`src/rtl/audio_dac_serializer_if.sv`:
```
// Streaming frame handshake into the DAC serializer.
interface audio_dac_serializer_if #(
    parameter int W = 32
);
    logic [W-1:0] data;
    logic         valid;
    logic         ready;

    modport master (
        output data,
        output valid,
        input  ready
    );

    modport slave (
        input  data,
        input  valid,
        output ready
    );
endinterface

```
`src/rtl/audio_dac_serializer.sv`:
```
// Codec DAC serializer: frame FIFO, bclk/lrck-slaved MSB-first shifter.
// Optional attenuation port att_shift when AUD_SER_ATTEN_EN is defined.
module audio_dac_serializer #(
    parameter int DATA_W     = 16,
    parameter int CHANNELS   = 2,
    parameter int FIFO_DEPTH = 8,
    parameter int MODE       = 0
) (
    input  logic                             clk_clk,
    input  logic                             reset_reset,
    input  logic                             enable,
`ifdef AUD_SER_ATTEN_EN
    input  logic [3:0]                       att_shift,
`endif
    audio_dac_serializer_if.slave            snk,
    input  logic                             bclk_export,
    input  logic                             daclrck_export,
    output logic                             dacdat_export,
    output logic [$clog2(FIFO_DEPTH+1)-1:0]  fifo_level,
    output logic [15:0]                      underrun_cnt
);

    localparam int W   = CHANNELS * DATA_W;
    localparam int AW  = $clog2(FIFO_DEPTH);
    localparam int LW  = $clog2(FIFO_DEPTH + 1);
    localparam int IW  = 6;
    localparam int OFF = (MODE == 0) ? 1 : 0;
    localparam logic LEFT_LVL = (MODE == 0) ? 1'b0 : 1'b1;

    typedef enum logic [1:0] {
        UNLOCKED,
        WAIT_LEFT,
        LEFT,
        RIGHT
    } state_t;

    state_t st, st_nxt;

    logic [1:0]    bclk_sync;
    logic [1:0]    lrck_sync;
    logic          bclk_q;
    logic          lrck_prev;
    logic          prev_vld;
    logic          lrck_now;
    logic          fall_tick;
    logic          lr_edge;
    logic          into_left;

    logic [W-1:0]  mem [FIFO_DEPTH];
    logic [AW-1:0] wr_ptr;
    logic [AW-1:0] rd_ptr;
    logic [LW-1:0] level;
    logic          full;
    logic          empty;
    logic          push;
    logic          pop;

    logic [W-1:0]  rd_word;
    logic [W-1:0]  load_word;
    logic [W-1:0]  hold;
    logic [W-1:0]  hold_nxt;
    logic [15:0]   und;

    logic [IW-1:0] bit_idx;
    logic [IW-1:0] idx_nxt;
    logic [DATA_W-1:0] left_w;
    logic [DATA_W-1:0] right_w;
    logic [DATA_W-1:0] slot_w;
    logic          bit_nxt;
    logic          dacdat;

    // Codec clocks are asynchronous: two-stage synchronisers, edge on synced copies
    always_ff @(posedge clk_clk) begin
        if (reset_reset) begin
            bclk_sync <= '0;
            lrck_sync <= '0;
            bclk_q    <= 1'b0;
            lrck_prev <= 1'b0;
            prev_vld  <= 1'b0;
        end else begin
            bclk_sync <= {bclk_sync[0], bclk_export};
            lrck_sync <= {lrck_sync[0], daclrck_export};
            bclk_q    <= bclk_sync[1];
            if (fall_tick) begin
                lrck_prev <= lrck_sync[1];
                prev_vld  <= 1'b1;
            end
        end
    end

    assign lrck_now  = lrck_sync[1];
    assign fall_tick = bclk_q & ~bclk_sync[1];
    assign lr_edge   = fall_tick && prev_vld && (lrck_now != lrck_prev);
    assign into_left = lr_edge && (lrck_now == LEFT_LVL);

    assign full      = (level == LW'(FIFO_DEPTH));
    assign empty     = (level == '0);
    assign snk.ready = !full && !reset_reset;
    assign push      = snk.valid && snk.ready;
    assign pop       = into_left && enable && !empty;

    always_ff @(posedge clk_clk) begin
        if (push) begin
            mem[wr_ptr] <= snk.data;
        end
    end

    always_ff @(posedge clk_clk) begin
        if (reset_reset) begin
            wr_ptr <= '0;
            rd_ptr <= '0;
            level  <= '0;
        end else begin
            if (push) begin
                wr_ptr <= wr_ptr + 1'b1;
            end
            if (pop) begin
                rd_ptr <= rd_ptr + 1'b1;
            end
            case ({push, pop})
                2'b10:   level <= level + 1'b1;
                2'b01:   level <= level - 1'b1;
                default: level <= level;
            endcase
        end
    end

    assign rd_word = mem[rd_ptr];

    always_comb begin
        load_word = '0;
        if (enable && !empty) begin
            for (int c = 0; c < CHANNELS; c++) begin
`ifdef AUD_SER_ATTEN_EN
                load_word[c*DATA_W +: DATA_W] =
                    DATA_W'($signed(rd_word[c*DATA_W +: DATA_W]) >>> att_shift);
`else
                load_word[c*DATA_W +: DATA_W] = rd_word[c*DATA_W +: DATA_W];
`endif
            end
        end
    end

    // Silence replaces a frame only when playback wanted one and none was there
    always_ff @(posedge clk_clk) begin
        if (reset_reset) begin
            hold <= '0;
            und  <= '0;
        end else if (into_left) begin
            hold <= load_word;
            if (enable && empty && und != 16'hFFFF) begin
                und <= und + 16'd1;
            end
        end
    end

    always_ff @(posedge clk_clk) begin
        if (reset_reset) begin
            st <= UNLOCKED;
        end else begin
            st <= st_nxt;
        end
    end

    always_comb begin
        st_nxt = st;
        if (lr_edge) begin
            if (into_left) begin
                st_nxt = LEFT;
            end else begin
                case (st)
                    UNLOCKED:  st_nxt = WAIT_LEFT;
                    WAIT_LEFT: st_nxt = WAIT_LEFT;
                    LEFT:      st_nxt = RIGHT;
                    default:   st_nxt = st;
                endcase
            end
        end
    end

    always_comb begin
        if (lr_edge) begin
            idx_nxt = '0;
        end else if (bit_idx == '1) begin
            idx_nxt = bit_idx;
        end else begin
            idx_nxt = bit_idx + 1'b1;
        end
    end

    always_ff @(posedge clk_clk) begin
        if (reset_reset) begin
            bit_idx <= '0;
        end else if (fall_tick) begin
            bit_idx <= idx_nxt;
        end
    end

    // Look ahead at the word being loaded so LJ can drive its MSB on the boundary
    always_comb begin
        hold_nxt = into_left ? load_word : hold;
        left_w   = hold_nxt[(CHANNELS-1)*DATA_W +: DATA_W];
        right_w  = hold_nxt[0 +: DATA_W];
        slot_w   = (st_nxt == RIGHT) ? right_w : left_w;
        bit_nxt  = 1'b0;
        if (st_nxt == LEFT || st_nxt == RIGHT) begin
            for (int k = 0; k < DATA_W; k++) begin
                if (idx_nxt == IW'(k + OFF)) begin
                    bit_nxt = slot_w[DATA_W-1-k];
                end
            end
        end
    end

    always_ff @(posedge clk_clk) begin
        if (reset_reset) begin
            dacdat <= 1'b0;
        end else if (fall_tick) begin
            dacdat <= bit_nxt;
        end
    end

    assign dacdat_export = dacdat;
    assign fifo_level    = level;
    assign underrun_cnt  = und;

endmodule
```
`src/flat_wrapper.sv`:
```
// flat-port wrapper written by rule: the top's interface ports become plain ports
module audio_dac_serializer_flat 
#(
    parameter int DATA_W     = 16,
    parameter int CHANNELS   = 2,
    parameter int FIFO_DEPTH = 8,
    parameter int MODE       = 0
)
  (clk_clk, reset_reset, enable, bclk_export, daclrck_export, dacdat_export, fifo_level, underrun_cnt, snk_data, snk_valid, snk_ready);
  audio_dac_serializer_if snk_i ();
  input  logic clk_clk;
  input  logic reset_reset;
  input  logic enable;
  input  logic bclk_export;
  input  logic daclrck_export;
  output logic dacdat_export;
  output logic [$clog2(FIFO_DEPTH+1)-1:0] fifo_level;
  output logic [15:0] underrun_cnt;
  input wire logic [$bits(snk_i.data)-1:0] snk_data;
  input wire logic [$bits(snk_i.valid)-1:0] snk_valid;
  output wire logic [$bits(snk_i.ready)-1:0] snk_ready;
  assign snk_i.data = snk_data;
  assign snk_i.valid = snk_valid;
  assign snk_ready = snk_i.ready;
  audio_dac_serializer #(.DATA_W(DATA_W), .CHANNELS(CHANNELS), .FIFO_DEPTH(FIFO_DEPTH), .MODE(MODE)) u_core (.clk_clk(clk_clk), .reset_reset(reset_reset), .enable(enable), .snk(snk_i), .bclk_export(bclk_export), .daclrck_export(daclrck_export), .dacdat_export(dacdat_export), .fifo_level(fifo_level), .underrun_cnt(underrun_cnt));
endmodule
```
`config.mk`:
```
export PLATFORM = ihp-sg13g2
export DESIGN_NAME = audio_dac_serializer_flat
export DESIGN_NICKNAME = d
export VERILOG_FILES = /design/src/rtl/audio_dac_serializer_if.sv /design/src/rtl/audio_dac_serializer.sv /design/src/flat_wrapper.sv
export SDC_FILE = /design/constraint.sdc
export NUM_CORES = 1
export LEC_CHECK = 0
export BUFFER_PORTS_ARGS = -buffer_cell sg13g2_buf_2
export CORE_UTILIZATION = 30
export DETAILED_ROUTE_END_ITERATION = 8
export SLEW_MARGIN = 20
export SYNTH_ARGS = -nofsm -noshare
export SYNTH_HDL_FRONTEND = slang
export SYNTH_SLANG_ARGS = --single-unit
export TNS_END_PERCENT = 50
```
`constraint.sdc`:
```
create_clock -name clk_clk -period 3.63 [get_ports clk_clk]
set_input_delay 0.1815 -clock clk_clk [delete_from_list [all_inputs] [get_ports clk_clk]]
set_output_delay 0.1815 -clock clk_clk [all_outputs]
set_load 0.05 [all_outputs]
```
Word-level counts from Yosys, hierarchy flattened --
Memories as Yosys holds them, arrays and structs flattened. A register that Yosys moved wholly into a read port is not among the register bits. Index checks and enable logic that the tools add are counted. W data, S select, Z words.
Storage, ports and cells: bits in registers 74, latch bits 0, bits in writable memories 256, bits in read-only memories 0, output and inout bits 22, logic and storage cells 98, memories 1
Memories:
- u_core.mem | words 8, bits a word 32, rd ports 1, clocked after memory_dff 1, wr ports 1, RTL line audio_dac_serializer.sv:49 | logic [W-1:0] mem [FIFO_DEPTH];
Operators by class: add/sub/neg operators 6, multiply operators 0, div/mod/pow operators 0, magnitude comparators 0, equality and inequality tests 26, shift-type cells 0, muxes and demuxes 30, bitwise gates (word level) 3, reductions and logical operators 19
Operators by type and width (number):
- $mux W32 | 2
- $eq A6 B4 Y1 const B | 8
- $eq A6 B3 Y1 const B | 4
- $mux W1 | 19
- $add A16 B1 Y16 const B | 1
- $mux W16 | 1
- $ne A16 B16 Y1 const B | 1
- $eq A6 B2 Y1 const B | 2
- $mux W6 | 2
- $logic_and A1 B1 Y1 | 10
- $eq A2 B2 Y1 const B | 4
- $pmux W4 S2 | 1
- $add A3 B1 Y3 const B | 2
- $add A6 B1 Y6 const B | 1
- $eq A6 B1 Y1 const B | 1
- $eq A6 B5 Y1 const B | 1
- $eq A6 B6 Y1 const B | 1
- $mux W3 | 2
- $add A4 B1 Y4 const B | 1
- $eq A2 B1 Y1 const B | 2
- $eq A4 B4 Y1 const B | 1
- $logic_not A4 Y1 | 1
- $mux W2 | 2
- $pmux W2 S2 | 1
- 10 further kinds | 13

Logic depth before layout (Yosys ltp) --
Gate-level depths: netlist of run 1.
word-level depth 26, depth in mapped cells 11

Worst setup path before layout of run 1 --
OpenSTA, ideal clock, no wires.
path type reg2reg, start point reg u_core.level[0], in the netlist u_core.fifo_level[0], end point mem u_core.mem[6][10], arrival 1634 ps, setup slack 1874 ps, cell stages (with the launch flop) 11, buffers on the path 3, clock period less this slack 1756 ps, cells stage by stage dfrbpq_1 -> buf_8 -> nor3_1 -> a21oi_2 -> and2_1 -> buf_8 -> nor2b_2 -> nand2_2 -> nor2_2 -> buf_8 -> mux2_1
On the way: longest elaborated chain between the ends 6
RTL lines:
- start: declaration | RTL line audio_dac_serializer.sv:52 | logic [LW-1:0] level;
- start signal: assignment | RTL line audio_dac_serializer.sv:121 | 2'b10: level <= level + 1'b1;
- start signal: assignment | RTL line audio_dac_serializer.sv:122 | 2'b01: level <= level - 1'b1;
- start signal: assignment | RTL line audio_dac_serializer.sv:123 | default: level <= level;
- $eq A4 B4 Y1 | RTL line audio_dac_serializer.sv:96 | assign full = (level == LW'(FIFO_DEPTH));
- $logic_not A1 Y1 | RTL line audio_dac_serializer.sv:98 | assign snk.ready = !full && !reset_reset;
- $logic_and A1 B1 Y1 | RTL line audio_dac_serializer.sv:98
- net snk_ready | RTL line flat_wrapper.sv:21 | output wire logic [$bits(snk_i.ready)-1:0] snk_ready;
- $logic_and A1 B1 Y1 | RTL line audio_dac_serializer.sv:99 | assign push = snk.valid && snk.ready;
- $mux W1 | RTL line audio_dac_serializer.sv:103 | if (push) begin
- $mux W1 (implied by the code) | RTL line audio_dac_serializer.sv:104 | mem[wr_ptr] <= snk.data;
- end: declaration | RTL line audio_dac_serializer.sv:49
The timed path passes the listed nets, and every way through them passes these cells.

Worst setup path after layout of run 1 --
start point reg u_core.level[0], in the netlist u_core.fifo_level[0], end point mem u_core.mem[0][29]
On the way: longest elaborated chain between the ends 6
RTL lines (RTL line):
- $eq A4 B4 Y1 | audio_dac_serializer.sv:96
- $logic_not A1 Y1 | audio_dac_serializer.sv:98
- $logic_and A1 B1 Y1 | audio_dac_serializer.sv:98
- $logic_and A1 B1 Y1 | audio_dac_serializer.sv:99
- $mux W1 | audio_dac_serializer.sv:103
- $mux W1 (implied by the code) | audio_dac_serializer.sv:104
No other way between the ends.

==> reports/metrics.yaml, run 1 <==
global_route:
  grt_usage_pct: 5.52
  overflow: 0
  antenna_found_initial: 0
  grt_pass1_vias: 10026
  grt_max_degree: 9
  grt_pass1_wl_um: 75500
sta:
  max_freq_mhz: 478
  rsz0062_at_grt: "no"
  maxSlewViolCount: 0
  slew_headroom_pct: 64.6
  clock_skew_ns: 0.00721
  min_period_over_period_pct: 57.6
  hold_viol: 0
  whs_ns: 0.0744
  finalCriticalPeriod_ns: 2.09
  drv_fanout: 0
  worst_slack_ns: 1.54
  fin_tns_setup_ns: 0
  worstMarginPinSlew_ns: 0.887
  setup_viol: 0
synth:
  synth-simple-area-share_pct: 6.23
  syn_area_um2: 28400
  muxShareOfSynthArea_pct: 27.1
  ys_ff_latch: 333
  yosysWarnings: 1
  synth_xor_area_share_pct: 1.28
  synth_comb_area_leader: "multiplexers"
  synth_compound_area_share_pct: 2.96
  yosysSeqAreaShare_pct: 57.5
  synthTopCellsByArea: "dfrbpq_1, mux2_1, mux4_1"
  syn_inst: 1122
  synth_top_area_share_pct: 57.5
  avgSynthCellArea_um2: 25.3
  ys_types: 37
  synth_area_leader_cell: "dfrbpq_1"
finish:
  drive_gt1_share_pct: 8.93
  diodes: 0
  mostFrequentLayoutCells: "dfrbpq_1, tiehi, mux2_1"
  layout-area-overhead-vs-synth_pct: 17.3
  final-instance-count-excl-fill: 1546
  nets: 1579
clock_tree:
  cts_buffer_depth: 3
  hold_buffers: 0
  cts_sinks: 333
  clock_latency_ns: 0.27
  post_cts_resize_count: 0
  cts_setup_buffers: 0
  clk_pin_slew_worst_paths_ns: 0.02
  cts-htree-levels: 3
  cts_buffers: 51
  cts_root_buffer: "buf_16"
  cts_tree: "built"
routing:
  dr.pass1.iters: 4
  ant_nets: 0
  drc: 0
  wl_per_cell_um: 32.1
  drtIter0Drc: 300
  viasPerCell: 5.86
  dr_total_vias: 9064
  totalWireLength_um: 49600
setup_path:
  critPathKind: "flop to flop"
  reg2reg_from: "u_core.fifo_level[0]"
  critical_path_buf_inv_count: 2
  crit_required_ns: 3.78
  max_stage_delay_ns: 0.52
  critPathTopFamily: "simple AND/OR/NAND/NOR gates"
  cpMaxStageDelayCell: "nand3_1"
  crit_start: "u_core.fifo_level[0]"
  r2r_slack_ns: 1.54
  cpMostUsedCell: "buf_1"
  end_kind: "flop"
  r2r-end: "u_core.mem[0][29]"
  path_cells: "nor3_1, a21oi_2, and2_1, nor2b_2, nand3_1, buf_1, buf_1, mux2_1"
  reg2reg_depth: 8
  worstPathArrival_ns: 2.24
  crit_fanout: 8
  cp-start-kind: "flop"
worst_hold_path:
  hp-class: "primary input to flop"
  holdPathStages: 2
  min_to: "u_core.lrck_sync[0]"
  min_from: "daclrck_export"
pwr:
  p_total_mw: 9.49
  powerDensity_nw_per_um2: 285
  leakagePower_nw: 3940
  vdd_ir_drop_max_uv: 2260
die:
  taps: 0
  die_h_um: 343
  start_util_pct: 30.5
  die-area_um2: 117000
  rows: 80
  io_pins: 60
  die_w_um: 343
  core_um2: 92900
placed_design:
  globalplace.congestion: 0.470
  dp_cells: 1488
  port_buffers: 59
  dpl.hpwl_um: 36600
  place_ws_ns: 1.55
run:
  cap_violations: 0
run_status:
  status: "finished clean"
cells in the mapped netlist (all sizes together):
cell type and n:
nor2 70, mux2 290, or3 1, o21ai 15, nor2b 14, dfrbpq 333
buf 115, and3 1, or2 2, a22oi 36, a21oi 27, nand2b 5
nand3 21, a221oi 3, nand2 34, a21o 1, xnor2 13, mux4 64
xor2 12, nand4 14, and2 10, nor4 6, inv 13, or4 1
nor3 14, tiehi 1, and4 2, nand3b 4
metal layers:
| metal | global-route usage [%] | wire length, um |
|---|---|---|
| Metal2 | 13.1 | 26500 |
| Metal3 | 9.27 | 22700 |
| Metal4 | 0.00718 | 339 |
| Metal5 | 0 | 0 |
state kept, by name, summed over array words and instances (netlist names), named ones only:
register,count
u_core.lrck_sync,2
u_core.dacdat_export,1
u_core.wr_ptr,3
u_core.bclk_q,1
u_core.rd_ptr,3
u_core.st,2
u_core.bclk_sync,2
u_core.prev_vld,1
u_core.underrun_cnt,16
u_core.lrck_prev,1
u_core.mem,256
u_core.hold,32
u_core.fifo_level,4
u_core.bit_idx,6
layout make-up:
| cell class | instances | area [um^2] |
|---|---|---|
| flip-flops and latches | 333 | 16300 |
| inverters | 13 | 70.8 |
| clock buffers | 58 | 2610 |
| repair buffers | 149 | 1190 |
| tie cells | 333 | 2420 |
| multi-input cells | 660 | 10700 |
| fillers | 5602 | 59600 |
cells by family after synthesis:
group                     after synthesis
and+or+nand+nor                       199
AOI/OAI and AO/OA                      82
buffers and inverters                 128
muxes                                 354
DFF                                   333
other                                   1
xor gates and xnor gates               25
worst reg2reg max path, stage delays in order (launching register included):
cell and delay, ns:
dfrbpq_1 0.27, nor3_1 0.12, a21oi_2 0.09, and2_1 0.15, nor2b_2 0.17, nand3_1 0.52, buf_1 0.28, buf_1 0.19
mux2_1 0.17
where the power goes:
part | internal, mW | switching [mW] | total [mW]
sequential | 5.43 | 0.126 | 5.56
clock | 2.30 | 1.12 | 3.42
combinational | 0.321 | 0.192 | 0.512
how the worst max path moves through the flow:
stage	endpoint	cells past startpoint
2_1_floorplan	u_core.mem[6][10]	10
3_3_place_gp	u_core.hold[3]	7
3_5_place_dp	u_core.hold[7]	7
4_1_cts	u_core.mem[0][29]	8
5_1_grt	u_core.mem[0][29]	8
6_report	u_core.mem[0][29]	8
metrics by stage:
step | util, % | cell area [um^2]
after detailed placement | 33.0 | 30700
final | 35.8 | 33300
after CTS | 35.8 | 33300
after global placement | 33.0 | 30700
after global routing | 35.8 | 33300
after floorplan | - | 30800
Note: power is estimated with default switching activity, not from simulation.
==> inputs of run 2 (changes only) <==
==> constraint.sdc (replaced) <==
create_clock -name clk_clk -period 2.1 [get_ports clk_clk]
set_input_delay 0.105 -clock clk_clk [delete_from_list [all_inputs] [get_ports clk_clk]]
set_output_delay 0.105 -clock clk_clk [all_outputs]
set_load 0.05 [all_outputs]
==> reports/metrics.yaml, run 2 (synthesis results as in run 1) <==
sta:
  maxSlewViolCount: 0  # unchanged
  worstMarginPinSlew_ns: 0.547  # -0.340 ns
  max_freq_mhz: 551  # +15%
  rsz0062_at_grt: "no"
  finalCriticalPeriod_ns: 1.81  # -0.278 ns
  min_period_over_period_pct: 86.3  # +29 points
  drv_fanout: 0  # unchanged
  slew_headroom_pct: 78.2  # +14 points
  clock_skew_ns: 0.00660  # -0.000611 ns
  fin_tns_setup_ns: 0  # unchanged
  hold_viol: 0  # unchanged
  setup_viol: 0  # unchanged
worst_hold_path:
  holdPathStages: 2  # unchanged
  hp-class: "primary input to flop"
routing:
  drc: 0  # unchanged
  wl_per_cell_um: 30.9  # -3.7%
  totalWireLength_um: 48700  # -1.8%
  drtIter0Drc: 289  # -3.7%
  ant_nets: 0  # unchanged
  dr.pass1.iters: 4  # unchanged
  viasPerCell: 5.85  # -0.25%
  dr_total_vias: 9217  # +1.7%
clock_tree:
  cts-htree-levels: 3  # unchanged
  cts_tree: "built"
  cts_buffer_depth: 3  # unchanged
  post_cts_resize_count: 0  # unchanged
  cts_buffers: 51  # unchanged
  clock_latency_ns: 0.28  # about the same
  cts_root_buffer: "buf_16"
  cts_sinks: 333  # unchanged
  clk_pin_slew_worst_paths_ns: 0.03  # about the same
setup_path:
  end_kind: "flop"
  worstPathArrival_ns: 1.96  # -0.28 ns
  critPathKind: "flop to flop"
  cp-start-kind: "flop"
  reg2reg_depth: 10  # +2
  crit_required_ns: 2.24  # -1.54 ns
  crit_fanout: 7  # -1
pwr:
  p_sw_share_pct: 15.3  # +0.12 points
  p_seq_share_pct: 58.4  # about the same
  vdd_ir_drop_max_uv: 7400  # +230%
  p_sw_mw: 2.51  # +75%
  clkPwrFrac_pct: 36.1  # about the same
  leakagePower_nw: 3910  # -0.83%
  powerDensity_nw_per_um2: 487  # +71%
  internal-power_mw: 13.9  # +73%
  power_frac_comb_pct: 5.5  # about the same
die:
  taps: 0  # unchanged
  die-area_um2: 117000  # unchanged
  io_pins: 60  # unchanged
  die_w_um: 343  # unchanged
  core_um2: 92900  # unchanged
  die_h_um: 343  # unchanged
  rows: 80  # unchanged
  start_util_pct: 30.5  # unchanged
global_route:
  grtUsagemetal4_pct: 0.00359  # -0.0036 points
  busiest_layer: "Metal2"
  grt_usage_pct: 5.41  # -0.11 points
  grt_max_degree: 9  # unchanged
  metal2_usage_pct: 12.8  # -0.34 points
  antenna_found_initial: 0  # unchanged
  overflow: 0  # unchanged
  gr-usage-metal3_pct: 9.15  # -0.13 points
  grt_pass1_wl_um: 74000  # -2.0%
  grt_pass1_vias: 10115  # +0.89%
finish:
  largest_reg_flops: 256  # unchanged
  drive_gt1_share_pct: 10.8  # +1.9 points
  fin_util_pct: 36.4  # +0.55 points
  mostFrequentLayoutCells: "dfrbpq_1, tiehi, mux2_1"
  diodes: 0  # unchanged
  layout-area-overhead-vs-synth_pct: 19.1
  nets: 1609  # +1.9%
  regMostFlops: "u_core.mem"
run_status:
  status: "finished clean"
placed_design:
  dpl.hpwl_um: 35600  # -2.7%
  port_buffers: 59  # unchanged
  globalplace.congestion: 0.454  # -3.3%
run:
  cap_violations: 0  # unchanged
==> run 2: changes by cell type in the layout (fill, tap and decap cells not counted) <==
cell	previous run	this run
buf_2	62	78
buf_8	1	14
buf_1	87	82
buf_4	0	3
dlygate4sd3_1	0	3
==> run 2: area by class of cell <==
| type | count | area (um^2) |
|---|---|---|
| clock buffer | 58 | 2610 |
| tie | 333 | 2420 |
| fill | 5637 | 59100 |
| timing repair buffer | 179 | 1700 |
| sequential | 333 | 16300 |
| multi-input combinational | 660 | 10700 |
| inverter | 13 | 70.8 |
==> run 2: through the flow <==
stage	cell area, um^2	power [mW]	hold WS (ns)	setup slack, ns	instances
after floorplan	30800	10.3	0.195	0.344	1454
after global placement	31100	10.5	0.251	0.0816	1509
after detailed placement	31100	10.6	0.252	0.0430	1509
after CTS	33700	16.5	0.0150	0.00756	1570
after global routing	33800	16.9	0.0245	0.123	1576
final	33800	16.4	0.0815	0.287	1576
==> run 2: critical path: stages (launching register included) <==
cell	delay, ns
dfrbpq_1	0.20
nor2b_1	0.14
nand4_1	0.36
buf_1	0.22
buf_1	0.16
nand4_1	0.08
o21ai_1	0.06
a22oi_1	0.10
a22oi_1	0.09
nor4_1	0.19
a22oi_1	0.08
==> run 2: final timing paths <==
path                                     startpoint                   end  slack (ns)
worst max-delay path                  u_core.bclk_q  u_core.dacdat_export        0.29
worst min-delay path                   snk_data[25]     u_core.mem[5][25]        0.08
worst max register to register        u_core.bclk_q  u_core.dacdat_export        0.29
worst min register to register  u_core.bclk_sync[0]   u_core.bclk_sync[1]        0.26
==> run 2: routing by layer <==
layer	wire length [um]	share of wire, %
Metal2	25900	53
Metal3	22400	46
Metal4	448	0.92
Metal5	0	0
==> run 2: repair_timing <==
item / in CTS / in global routing
hold buffers: 3 / 0
setup buffers: 0 / 6
endpoints found under the setup margin: 0 / 28
hold endpoints to repair: 3 / 0
==> run 2: power by group through the flow <==
stage	registers, mW	clock network, mW	logic, mW
after global routing	9.65	6.23	0.992
after detailed placement	9.68	0	0.889
after CTS	9.61	5.99	0.904
after floorplan	9.58	0	0.746
final	9.60	5.94	0.903
after global placement	9.67	0	0.877
==> inputs of run 3 (changes only) <==
--- a/config.mk
+++ b/config.mk
@@ -5,9 +5,10 @@
 export SDC_FILE = /design/constraint.sdc
 export NUM_CORES = 1
 export LEC_CHECK = 0
-export BUFFER_PORTS_ARGS = -buffer_cell sg13g2_buf_2
 export CORE_UTILIZATION = 30
 export DETAILED_ROUTE_END_ITERATION = 8
+export DONT_BUFFER_PORTS = 1
+export MAX_ROUTING_LAYER = Metal4
 export SLEW_MARGIN = 20
 export SYNTH_ARGS = -nofsm -noshare
 export SYNTH_HDL_FRONTEND = slang
==> reports/metrics.yaml, run 3 (synthesis results as in run 1) <==
run_status:
  status: "finished clean"
sta:
  worstMarginPinSlew_ns: 0.985  # +0.438 ns
  maxSlewViolCount: 0  # unchanged
  worst_slack_ns: 0.234  # -0.0529 ns
  setup_viol: 0  # unchanged
  max_freq_mhz: 536  # -2.8%
  clock_skew_ns: 0.00979  # +0.00319 ns
  finalCriticalPeriod_ns: 1.87  # +0.0529 ns
  hold_viol: 0  # unchanged
  slew_headroom_pct: 60.7  # -17 points
  fin_tns_setup_ns: 0  # unchanged
  rsz0062_at_grt: "no"
  min_period_over_period_pct: 88.9  # +2.5 points
  drv_fanout: 0  # unchanged
routing:
  drtIter0Drc: 351  # +21%
  dr_total_vias: 9242  # +0.27%
  ant_nets: 0  # unchanged
  drc: 0  # unchanged
  viasPerCell: 5.98  # +2.2%
  dr.pass1.iters: 4  # unchanged
  totalWireLength_um: 50000  # +2.7%
  wl_per_cell_um: 32.3  # +4.7%
setup_path:
  max_stage_delay_ns: 0.80  # +0.44 ns
  critPathTopFamily: "simple AND/OR/NAND/NOR gates"
  worstPathArrival_ns: 2.02  # +0.06 ns
  crit_fanout: 8  # +1
  reg2reg_from: "u_core.fifo_level[0]"
  crit_required_ns: 2.25  # about the same
  cpMaxStageDelayCell: "nand3_1"
  path_cells: "nor3_1, a21oi_2, and2_1, nand3_1, buf_2, mux2_1"
  critical_path_buf_inv_count: 1  # -1
  crit_start: "u_core.fifo_level[0]"
  cp-start-kind: "flop"
  critPathKind: "flop to flop"
  end_kind: "flop"
finish:
  nFillCells: 5594  # -0.76%
  drive_gt1_share_pct: 6.99  # -3.8 points
  diodes: 0  # unchanged
  regArea_um2: 16300  # unchanged
  layout-area-overhead-vs-synth_pct: 18.9
  fin_util_pct: 36.3  # -0.049 points
  multiInputGateArea_um2: 10700  # unchanged
  nets: 1579  # -1.9%
  largest_reg_flops: 256  # unchanged
  fin_area_um2: 33700  # -0.13%
  regMostFlops: "u_core.mem"
  mostFrequentLayoutCells: "dfrbpq_1, tiehi, mux2_1"
clock_tree:
  cts_buffer_depth: 3  # unchanged
  clock_latency_ns: 0.28  # about the same
  cts_root_buffer: "buf_16"
  cts_sinks: 333  # unchanged
  cts_tree: "built"
  cts_buffers: 51  # unchanged
  clk_pin_slew_worst_paths_ns: 0.03  # about the same
  cts-htree-levels: 3  # unchanged
global_route:
  grt_usage_pct: 7.63  # +2.2 points
  overflow: 0  # unchanged
  grt_pass1_vias: 10122  # +0.069%
  antenna_found_initial: 0  # unchanged
  grt_pass1_wl_um: 75400  # +1.9%
  grt_max_degree: 59  # +50
run:
  cap_violations: 0  # unchanged
die:
  core_um2: 92900  # unchanged
  die-area_um2: 117000  # unchanged
  die_h_um: 343  # unchanged
  taps: 0  # unchanged
  die_w_um: 343  # unchanged
  io_pins: 60  # unchanged
  start_util_pct: 30.5  # unchanged
  rows: 80  # unchanged
pwr:
  vdd_ir_drop_max_uv: 8010  # +8.3%
  powerDensity_nw_per_um2: 487  # +0.15%
  p_total_mw: 16.4  # about the same
  leakagePower_nw: 3920  # +0.27%
placed_design:
  dpl.hpwl_um: 35100  # -1.3%
  place_ws_ns: 0.177  # +0.134 ns
  globalplace.congestion: 0.570  # +25%
  place_area_um2: 30400  # -2.2%
  port_buffers: 0  # -100%
worst_hold_path:
  hp-class: "primary input to flop"
  min_from: "enable"
-- run 3: cell count changes in the layout (fill, tap and decap cells not counted), sizes merged --
cell and delta:
buf -66, dlygate4sd3 +36
-- run 3: final cells by class --
| cell class | count | area share, % |
|---|---|---|
| multi-input combinational | 660 | 31.6 |
| sequential | 333 | 48.4 |
| inverter | 13 | 0.210 |
| timing repair buffer | 149 | 4.91 |
| tie | 333 | 7.16 |
| clock buffer | 58 | 7.73 |
-- run 3: path summary, 6_finish.rpt --
| kind | end | slack [ns] | depth (start not counted) |
|---|---|---|---|
| worst max register to register | u_core.mem[5][22] | 0.23 | 6 |
| worst min register to register | u_core.lrck_sync[1] | 0.27 | 1 |
| worst max-delay path | u_core.mem[5][22] | 0.23 | 6 |
| worst min-delay path | u_core.underrun_cnt[0] | 0.19 | 6 |
-- run 3: worst reg2reg max path, stage delays in order, from the launching register on --
cell and delay (ns):
dfrbpq_1 0.20, nor3_1 0.08, a21oi_2 0.09, and2_1 0.15, nand3_1 0.80, buf_2 0.28
mux2_1 0.15
-- run 3: what timing repair did --
item                                   4_1_cts  5_1_grt
endpoints found under the hold margin      318        0
hold buffers                                39        0
resized for setup                            0        0
setup buffers                                0        0
-- run 3: stage by stage --
| stage | hold slack, ns | instances |
|---|---|---|
| after floorplan | 0.195 | 1454 |
| after global placement | 0.202 | 1437 |
| after detailed placement | 0.201 | 1437 |
| after CTS | 0.129 | 1534 |
| after global routing | 0.148 | 1546 |
| final | 0.187 | 1546 |
-- run 3: report_power, final --
part | switching, mW | internal (mW)
registers | 0.207 | 9.39
logic | 0.344 | 0.577
clock network | 1.95 | 3.98
-- run 3: layer usage --
layer | wire, um | vias to the layer above | global-route usage (%)
Metal5 | 0 | - | -
Metal4 | 685 | 0 | 0
Metal1 | - | 4890 | -
Metal3 | 23800 | 115 | 9.64
Metal2 | 25500 | 4237 | 12.7
